--- src/rtl/key_pos_ctrl_if.sv ---
// Key-level inputs and object position/colour outputs between the debouncers,
// key_pos_ctrl and the VGA pixel generator.
interface key_pos_ctrl_if;
  localparam int unsigned POS_W = 10;
  localparam int unsigned COL_W = 3;

  logic             key_up;
  logic             key_down;
  logic             key_left;
  logic             key_right;
  logic             key_mid;
  logic [POS_W-1:0] pos_x;
  logic [POS_W-1:0] pos_y;
  logic [COL_W-1:0] color;
  logic             move_pulse;

  // master drives the keys and consumes the object state
  modport master (
    output key_up, key_down, key_left, key_right, key_mid,
    input  pos_x, pos_y, color, move_pulse
  );

  modport slave (
    input  key_up, key_down, key_left, key_right, key_mid,
    output pos_x, pos_y, color, move_pulse
  );
endinterface

--- src/rtl/key_pos_ctrl.sv ---
// Turns five active-low debounced keys into a saturating on-screen position
// with press/hold auto-repeat, plus a colour index cycled by the centre key.
module key_pos_ctrl #(
  parameter int unsigned X_MAX       = 639,
  parameter int unsigned Y_MAX       = 479,
  parameter int unsigned X_INIT      = 320,
  parameter int unsigned Y_INIT      = 240,
  parameter int unsigned STEP        = 8,
  parameter int unsigned REPEAT_DLY  = 25000000,
  parameter int unsigned REPEAT_RATE = 5000000
) (
  input  logic           CLK,
  input  logic           RESET,
  key_pos_ctrl_if.slave  bus
);

  localparam int unsigned POS_W = 10;
  localparam int unsigned EXT_W = 11;
  localparam int unsigned CNT_W = 25;
  localparam int unsigned COL_W = 3;
  localparam int unsigned KEY_W = 5;

  typedef enum logic [1:0] {
    IDLE   = 2'd0,
    HOLD   = 2'd1,
    REPEAT = 2'd2
  } state_t;

  typedef enum logic [1:0] {
    DIR_UP    = 2'd0,
    DIR_DOWN  = 2'd1,
    DIR_LEFT  = 2'd2,
    DIR_RIGHT = 2'd3
  } dir_t;

  logic [KEY_W-1:0] key_raw;
  logic [KEY_W-1:0] sync1;
  logic [KEY_W-1:0] sync2;
  logic             mid_prev;

  state_t           state;
  dir_t             dir;
  logic [CNT_W-1:0] cnt;

  logic [POS_W-1:0] pos_x;
  logic [POS_W-1:0] pos_y;
  logic [COL_W-1:0] color;
  logic             move_pulse;

  logic [3:0]       press;
  logic             any_press;
  logic             held;
  logic             step;
  dir_t             pick_dir;
  dir_t             step_dir;

  // bit order: up, down, left, right, mid
  assign key_raw = {bus.key_up, bus.key_down, bus.key_left, bus.key_right, bus.key_mid};
  assign press   = ~sync2[4:1];

  // Priority pick, held test on the latched direction, and step decision
  always_comb begin
    pick_dir  = DIR_RIGHT;
    any_press = |press;
    held      = 1'b0;
    step      = 1'b0;
    if (press[3])      pick_dir = DIR_UP;
    else if (press[2]) pick_dir = DIR_DOWN;
    else if (press[1]) pick_dir = DIR_LEFT;

    case (dir)
      DIR_UP:    held = press[3];
      DIR_DOWN:  held = press[2];
      DIR_LEFT:  held = press[1];
      DIR_RIGHT: held = press[0];
      default:   held = 1'b0;
    endcase

    step_dir = (state == IDLE) ? pick_dir : dir;

    case (state)
      IDLE:    step = any_press;
      HOLD:    step = held && (cnt == CNT_W'(REPEAT_DLY - 1));
      REPEAT:  step = held && (cnt == CNT_W'(REPEAT_RATE - 1));
      default: step = 1'b0;
    endcase
  end

  function automatic logic [POS_W-1:0] sat_dec(input logic [POS_W-1:0] p);
    logic [EXT_W-1:0] e;
    e = EXT_W'(p);
    if (e < EXT_W'(STEP)) sat_dec = '0;
    else                  sat_dec = POS_W'(e - EXT_W'(STEP));
  endfunction

  function automatic logic [POS_W-1:0] sat_inc(input logic [POS_W-1:0] p,
                                               input logic [EXT_W-1:0] lim);
    logic [EXT_W-1:0] e;
    e = EXT_W'(p) + EXT_W'(STEP);
    if (e > lim) sat_inc = POS_W'(lim);
    else         sat_inc = POS_W'(e);
  endfunction

  always_ff @(posedge CLK or negedge RESET) begin
    if (!RESET) begin
      sync1      <= '1;
      sync2      <= '1;
      mid_prev   <= 1'b1;
      state      <= IDLE;
      dir        <= DIR_UP;
      cnt        <= '0;
      pos_x      <= POS_W'(X_INIT);
      pos_y      <= POS_W'(Y_INIT);
      color      <= '0;
      move_pulse <= 1'b0;
    end else begin
      sync1    <= key_raw;
      sync2    <= sync1;
      mid_prev <= sync2[0];

      // colour advances on the press edge only, never on hold
      if (mid_prev && !sync2[0]) color <= color + COL_W'(1);

      move_pulse <= step;
      if (step) begin
        case (step_dir)
          DIR_UP:    pos_y <= sat_dec(pos_y);
          DIR_DOWN:  pos_y <= sat_inc(pos_y, EXT_W'(Y_MAX));
          DIR_LEFT:  pos_x <= sat_dec(pos_x);
          DIR_RIGHT: pos_x <= sat_inc(pos_x, EXT_W'(X_MAX));
          default:   pos_x <= pos_x;
        endcase
      end

      // Releasing the latched key always drops to IDLE, even if others are held
      case (state)
        IDLE: begin
          if (any_press) begin
            dir   <= pick_dir;
            cnt   <= '0;
            state <= HOLD;
          end
        end
        HOLD: begin
          if (!held) begin
            cnt   <= '0;
            state <= IDLE;
          end else if (cnt == CNT_W'(REPEAT_DLY - 1)) begin
            cnt   <= '0;
            state <= REPEAT;
          end else begin
            cnt <= cnt + CNT_W'(1);
          end
        end
        REPEAT: begin
          if (!held) begin
            cnt   <= '0;
            state <= IDLE;
          end else if (cnt == CNT_W'(REPEAT_RATE - 1)) begin
            cnt <= '0;
          end else begin
            cnt <= cnt + CNT_W'(1);
          end
        end
        default: begin
          cnt   <= '0;
          state <= IDLE;
        end
      endcase
    end
  end

  assign bus.pos_x      = pos_x;
  assign bus.pos_y      = pos_y;
  assign bus.color      = color;
  assign bus.move_pulse = move_pulse;

endmodule

--- src/flat_wrapper.sv ---
// flat-port wrapper written by rule: the top's interface ports become plain ports
module key_pos_ctrl_flat 
#(
  parameter int unsigned X_MAX       = 639,
  parameter int unsigned Y_MAX       = 479,
  parameter int unsigned X_INIT      = 320,
  parameter int unsigned Y_INIT      = 240,
  parameter int unsigned STEP        = 8,
  parameter int unsigned REPEAT_DLY  = 25000000,
  parameter int unsigned REPEAT_RATE = 5000000
)
  (CLK, RESET, bus_key_up, bus_key_down, bus_key_left, bus_key_right, bus_key_mid, bus_pos_x, bus_pos_y, bus_color, bus_move_pulse);
  key_pos_ctrl_if bus_i ();
  input  logic CLK;
  input  logic RESET;
  input wire logic [$bits(bus_i.key_up)-1:0] bus_key_up;
  input wire logic [$bits(bus_i.key_down)-1:0] bus_key_down;
  input wire logic [$bits(bus_i.key_left)-1:0] bus_key_left;
  input wire logic [$bits(bus_i.key_right)-1:0] bus_key_right;
  input wire logic [$bits(bus_i.key_mid)-1:0] bus_key_mid;
  output wire logic [$bits(bus_i.pos_x)-1:0] bus_pos_x;
  output wire logic [$bits(bus_i.pos_y)-1:0] bus_pos_y;
  output wire logic [$bits(bus_i.color)-1:0] bus_color;
  output wire logic [$bits(bus_i.move_pulse)-1:0] bus_move_pulse;
  assign bus_i.key_up = bus_key_up;
  assign bus_i.key_down = bus_key_down;
  assign bus_i.key_left = bus_key_left;
  assign bus_i.key_right = bus_key_right;
  assign bus_i.key_mid = bus_key_mid;
  assign bus_pos_x = bus_i.pos_x;
  assign bus_pos_y = bus_i.pos_y;
  assign bus_color = bus_i.color;
  assign bus_move_pulse = bus_i.move_pulse;
  key_pos_ctrl #(.X_MAX(X_MAX), .Y_MAX(Y_MAX), .X_INIT(X_INIT), .Y_INIT(Y_INIT), .STEP(STEP), .REPEAT_DLY(REPEAT_DLY), .REPEAT_RATE(REPEAT_RATE)) u_core (.CLK(CLK), .RESET(RESET), .bus(bus_i));
endmodule
--- config.mk ---
export PLATFORM = asap7
export DESIGN_NAME = key_pos_ctrl_flat
export DESIGN_NICKNAME = d
export VERILOG_FILES = /design/src/rtl/key_pos_ctrl_if.sv /design/src/rtl/key_pos_ctrl.sv /design/src/flat_wrapper.sv
export SDC_FILE = /design/constraint.sdc
export NUM_CORES = 1
export LEC_CHECK = 0
export ABC_CLOCK_PERIOD_IN_PS = 340
export BUFFER_PORTS_ARGS = -buffer_cell BUFx2_ASAP7_75t_R
export CORE_UTILIZATION = 55
export CORNER = TC
export CTS_BUF_LIST = BUFx4_ASAP7_75t_R
export CTS_CLUSTER_SIZE = 16
export DETAILED_ROUTE_END_ITERATION = 6
export GPL_TIMING_DRIVEN = 0
export PLACE_DENSITY_LB_ADDON = 0.15
export SLEW_MARGIN = 20
export SYNTH_ARGS = -nofsm -noshare
export SYNTH_HDL_FRONTEND = slang
export SYNTH_SLANG_ARGS = --single-unit
--- constraint.sdc ---
# times in ps, capacitances in fF
create_clock -name CLK -period 340 [get_ports CLK]
set_clock_uncertainty 5 [all_clocks]
set_input_delay 17 -clock CLK [delete_from_list [all_inputs] [get_ports CLK]]
set_output_delay 17 -clock CLK [all_outputs]
set_load 1 [all_outputs]
# After elaboration in Yosys (flattened, before gate mapping)
# Index checks and enable logic that the tools add are counted.
word_totals:
  ff_bits: 64
  inputBits: 7
op_classes:
  add_sub_neg: 6
  order_cmp: 4
  eq_ne: 13
  muxes: 23
  bitwise_logic: 1
  reduce_logical: 14
ops:
  columns: ["cell", "n"]
  rows:
  - ["2-to-1 mux 25 bit", 5]
  - ["case mux 25 bit (3 select lines)", 1]
  - ["2-to-1 mux 10 bit", 4]
  - ["case mux 10 bit (2 select lines)", 2]
  - ["adder 25 x 1 -> 25 bit, second input constant", 1]
  - ["== test 25 x 23 -> 1 bit, second input constant", 1]
  - ["== test 25 bit, second input constant", 1]
  - ["adder 10 x 4 -> 11 bit, second input constant", 2]
  - ["less-than comparator 10 x 4 -> 1 bit, second input constant", 2]
  - ["subtractor 10 x 4 -> 10 bit, second input constant", 2]
  - ["2-to-1 mux 2 bit", 7]
  - ["greater-than comparator 11 x 10 -> 1 bit, second input constant", 1]
  - ["greater-than comparator 11 x 9 -> 1 bit, second input constant", 1]
  - ["== test 2 bit, second input constant", 5]
  - ["== test 2 x 1 -> 1 bit, second input constant", 3]
  - ["zero test 2 bit", 3]
  - ["case mux 2 bit (3 select lines)", 1]
  - ["AND reduction 2 bit", 3]
  - ["NOT 4 bit", 1]
  - ["case mux 1 bit (4 select lines)", 1]
  - ["nonzero test 2 bit", 2]
  - ["OR reduction 4 bit", 1]
  - ["adder 3 x 1 -> 3 bit, second input constant", 1]
  - ["logical AND 1 bit", 3]
  - ["other kinds (7)", 7]

# Longest topological paths before layout
depth:
  ltp_word: 8
  ltp_mapped: 9
  depth_no_buf: 6

# Worst setup path before layout
# OpenSTA, ideal clock, no wires.
synth_path:
  kind: "reg2reg"
  start: "reg u_core.cnt[0]"
  end: "reg u_core.cnt[18]"
  arrival_ps: 345.9
  setup_slack_ps: -29.4
  stages_incl_launch_ff: 7
  path_buffers: 0
  synth_period_minus_slack_ps: 369.4
  cell_sequence: "DFFASRHQNx1 -> OR4x1 -> OR5x1 -> OR3x2 -> OR4x1 -> XOR2x2 -> AND2x4"
synth_via:
  elab_chain_len: 4
synth_lines:
  columns: ["item", "line_no", "text"]
  rows:
  - ["from (decl)", "key_pos_ctrl.sv:43", "logic [CNT_W-1:0] cnt;"]
  - ["from (signal assigned)", "key_pos_ctrl.sv:152", "cnt <= cnt + CNT_W'(1);"]
  - ["from (signal assigned)", "key_pos_ctrl.sv:162", "cnt <= cnt + CNT_W'(1);"]
  - ["adder 25 x 1 -> 25 bit (tied with other cells)", "key_pos_ctrl.sv:152, key_pos_ctrl.sv:162", null]
  - ["2-to-1 mux 25 bit, on equally long branches", "key_pos_ctrl.sv:159, key_pos_ctrl.sv:148", null]
  - ["2-to-1 mux 25 bit, on equally long branches", "key_pos_ctrl.sv:156, key_pos_ctrl.sv:145", null]
  - ["case mux 25 bit (3 select lines) *", "key_pos_ctrl.sv:136", "case (state)"]
# Every way passes the cells marked *; elsewhere a longest branch is shown, timed or not.
# A chain may end at the register's enable or synchronous reset.

# Final worst setup path
layout_path:
  start: "reg u_core.cnt[2]"
  end: "reg u_core.cnt[18]"
# Same word-level chain as after synthesis.

==> results.txt <==
* Number of vias per cell after detailed routing: 6.80
* Required time at the endpoint of the critical path: 380 ps
* Critical path launch point type: flop
- The run finished, with violations left.
- Aggregate global-route resource usage: 0.0900
- Cell type contributing the most total cell area after synthesis: DFFASRHQNx1_ASAP7_75t_R
* Insertion delay to the later sink of the worst-skew pair: 61 ps
- Non-filler instance count after layout: 587
- Initial DRC count: 104
- Total of flip-flops plus latches after synthesis: 60
- Worst path buffer plus inverter count: 0
* Most used cells in the layout excluding fill and tap cells: 60 x DFFASRHQNx1_ASAP7_75t_R, 60 x TIEHIx1_ASAP7_75t_R, 58 x BUFx2_ASAP7_75t_R
- Pwr Total: 1.02 mW
- The detail route stage leaves a number of antenna-violating nets equal to 0.
* Die Footprint: 138 um2
- At the pin with the least slew margin, the transition time is 201 ps.
- Stages on the worst setup path: 6
- Among all flip-flop cells after synthesis, the most frequent one is DFFASRHQNx1_ASAP7_75t_R.
- Global route overflow: 0
- Effective utilization at floorplan: 0.571
- The H-tree generated during clock tree synthesis spans 3 levels.
- Area of the core: between 90 and 100 um2
- The cell family contributing the most delay on the critical path is simple AND/OR/NAND/NOR gates.
- Path category of the worst min-delay check: in2async
* Area taken by multi-input logic gates: 26.8 um2
- Entering global routing, the biggest net connects 61 pins.
* Timing endpoint of the critical path: u_core.cnt[18]
- The cell count after synthesis came out at 372.
- RSZ-0062 raised after global routing: true
- ANT cells: 0
- Summed over all layers, the routed wires come to about 990 um.
- Die extent in y: 11.8 um
- Traced cell by cell, the critical path runs through OR4x1, OR5x1, OR3x2, OR4x1, XOR2x2, AND2x4.
- Worst R2R Path Depth: 6
- Xor-xnor portion of the synthesized cell area: 0.0397
- Worst Path Arrival: 392 ps
* Critical path peak fanout: 4
* Hold violation total from the final report: 4
* Adder and majority cell fraction of the synthesized area: 0
- The final reports fail on hold timing, setup timing.
- Simple-Gate Fraction of Synth Area: 0.283
- The routed layout has approximately 4.0k vias.
* Clock buffers created by TritonCTS: 9
- P_leak: just under 50 nW
- Max IR drop VDD: 6.41 mV
- The share of the synthesized area in compound gates (AO/OA/AOI/OAI) came to 0.181.
- Fraction of synthesis flops using an asynchronous set or reset pin: 1.00
- The HPWL after detailed placement is 658 um.
- In the post-route analysis, the smallest setup slack over all paths is -11.6 ps.
- Of the cells placed in the final design, the portion with a size suffix greater than 1 is 0.340.
- Longest Clk Path Bufs: 2
- Remaining routing DRC violations: 0
* Worst R2R Setup Slack: -12 ps
- Of the available clock period, the critical path in the final layout requires 1.03.
- Area share of the largest cell type after synthesis: 0.433
* Post-synthesis cell area: 52.5 um2
- The worst register-to-register path begins at u_core.cnt[2].
- The tool flagged a number of max-cap violations equal to 0.
- The number of different library cells used by synthesis comes to 36.
* Post-Synthesis Mean Instance Area: 0.141 um2
- CTS saw 60 sinks.
- The worst setup path is captured at a flop.
- Wire length per cell: 1.69 um
* Number of I/O port buffers: 30
- Util after Layout: 0.710
- Largest family of logic cells by synthesized area: simple AND/OR/NAND/NOR gates
- The final-report max-slew violation count was 0.
* Final setup violation count: 19
* Maximum frequency from static timing analysis: 2.84 GHz
* Global-route wire length before repair: 1640 um
- 31 I/O pins were placed.
* Register area: ~23 um2
- Number of warnings printed during yosys synthesis: 1
* Worst path max stage delay: 72 ps
- Highest-delay cell along the critical path: DFFASRHQNx1_ASAP7_75t_R
- Post-route minimum period: 352 ps
- Clock transition at path regs: 21 ps
- Fraction of the yosys area taken by sequential cells: 0.433
- 1st-pass router iterations: 4
- For this design the ratio of total power to cell area is approximately 16000 mW/mm2.
- By instance count, the cell type seen most on the critical path is OR4x1_ASAP7_75t_R.
* Routability cong.: 0.558
* Path type of the worst setup path: reg2reg
- Worst slew margin relative to its limit: 0.373
- After detailed placement, the design holds a cell count of ~530.
- Ranked by total cell area, the synthesized netlist is headed by DFFASRHQNx1_ASAP7_75t_R 43%, AND3x1_ASAP7_75t_R 4.5%, NAND2x1_ASAP7_75t_R 4.2%.
- Crit path launch: u_core.cnt[2]
- After floorplanning, the core was divided into 35 placement rows.
- Final hold analysis gives a worst-case slack of -1.41 ps.
- Clock tree from TritonCTS: done
- The filler cells instantiated in the layout total approximately 500.
- The area growth from synthesis to layout is 24.3%.
- CTS placed an instance of BUFx4_ASAP7_75t_R at the clock tree root.
- From left edge to right edge, the die measures 11.8 um.
- After the last flow step, the layout net total stands at 519.
- The via count of the first global-routing pass came to between 3k and 4k.
- The worst register-to-register path ends at u_core.cnt[18].
-- registers in the layout, indices dropped and copies added, names as in the netlist --
| signal | count |
|---|---|
| u_core.cnt | 25 |
| u_core.state | 2 |
| u_core.sync1 | 5 |
| u_core.bus.pos_y | 8 |
| u_core.mid_prev | 1 |
| u_core.bus.color | 3 |
| u_core.bus.move_pulse | 1 |
| u_core.sync2 | 5 |
| u_core.bus.pos_x | 8 |
| u_core.dir | 2 |
-- synth_stat cells, types with 7 or more instances --
cell type / instances
OAI22x1_ASAP7_75t_R: 8
AO21x1_ASAP7_75t_R: 23
NAND2x1_ASAP7_75t_R: 25
DFFASRHQNx1_ASAP7_75t_R: 60
AND2x4_ASAP7_75t_R: 7
XOR2x2_ASAP7_75t_R: 9
OA21x2_ASAP7_75t_R: 10
OR3x1_ASAP7_75t_R: 18
OAI21x1_ASAP7_75t_R: 14
OR2x2_ASAP7_75t_R: 14
INVx1_ASAP7_75t_R: 45
AND4x1_ASAP7_75t_R: 10
OR4x1_ASAP7_75t_R: 18
AND3x1_ASAP7_75t_R: 27
NOR2x1_ASAP7_75t_R: 7
BUFx2_ASAP7_75t_R: 11
AOI21x1_ASAP7_75t_R: 11
AND2x2_ASAP7_75t_R: 14
-- per-stage QoR --
stage | setup WS (ps) | instance area [um2] | hold WS (ps) | setup TNS (ps)
global route | -18.7 | 65.2 | 0.00387 | -246
CTS | -13.3 | 64.5 | 0.0911 | -29.5
detailed placement | -43.4 | 59.5 | 17.5 | -468
finish | -11.6 | 65.2 | -1.41 | -89.0
global placement | -41.7 | 59.5 | 17.4 | -388
floorplan | -24.3 | 55.2 | -14.7 | -88.7
-- routing by layer --
metal,share of wire,track usage,routed length [um]
M2,0.37,0.216,363
M3,0.49,0.177,492
M4,0.11,0.0210,114
M5,0.023,0.0278,23
M6,0,0,0
M7,0,0,0
-- power breakdown --
| part | total (mW) | internal [mW] | switching (mW) |
|---|---|---|---|
| Sequential | 0.256 | 0.213 | 0.0432 |
| Combinational | 0.631 | 0.316 | 0.314 |
| Clock | 0.136 | 0.0584 | 0.0779 |
-- area by class of cell --
type / count / area share
multi-input cells: 250 / 0.411
flip-flops and latches: 60 / 0.349
tie cells: 60 / 0.0403
repair buffers: 71 / 0.0917
clock inverters: 6 / 0.00626
inverters: 45 / 0.0302
well taps: 70 / 0.0313
plain buffers: 15 / 0.0250
clock buffers: 10 / 0.0157
-- worst min-delay path by stage --
| stage | slack [ps] | depth (start not counted) | start | end |
|---|---|---|---|---|
| after global routing | 0.004 | 4 | bus_key_up | u_core.sync1[4] |
| after global placement | 17 | 1 | bus_key_up | u_core.sync1[4] |
| final | -1 | 2 | RESET | u_core.bus.pos_y[8] |
| after floorplan | -15 | 0 | RESET | u_core.bus.pos_x[6] |
| after CTS | 0.09 | 4 | bus_key_right | u_core.sync1[1] |
| after detailed placement | 17 | 1 | bus_key_up | u_core.sync1[4] |
-- kinds of logic (layout without fill, tap and decap cells) --
logic type             Yosys count  in the layout
AO/OA/AOI/OAI                   82             82
XOR/XNOR                        13             13
AND/OR/NAND/NOR                155            155
other                            1             60
flip-flops                      60             60
buffers and inverters           61            147
-- what timing repair did --
| item | 4_1_cts | 5_1_grt |
|---|---|---|
| cloned | 4 | 0 |
| setup endpoints to repair | 36 | 33 |
| hold buffers | 17 | 2 |
| pin swaps | 16 | 8 |
| hold endpoints to repair | 48 | 2 |
| setup buffers | 16 | 2 |
| gates resized for setup | 14 | 8 |
Power figures use the tool's default switching activity.
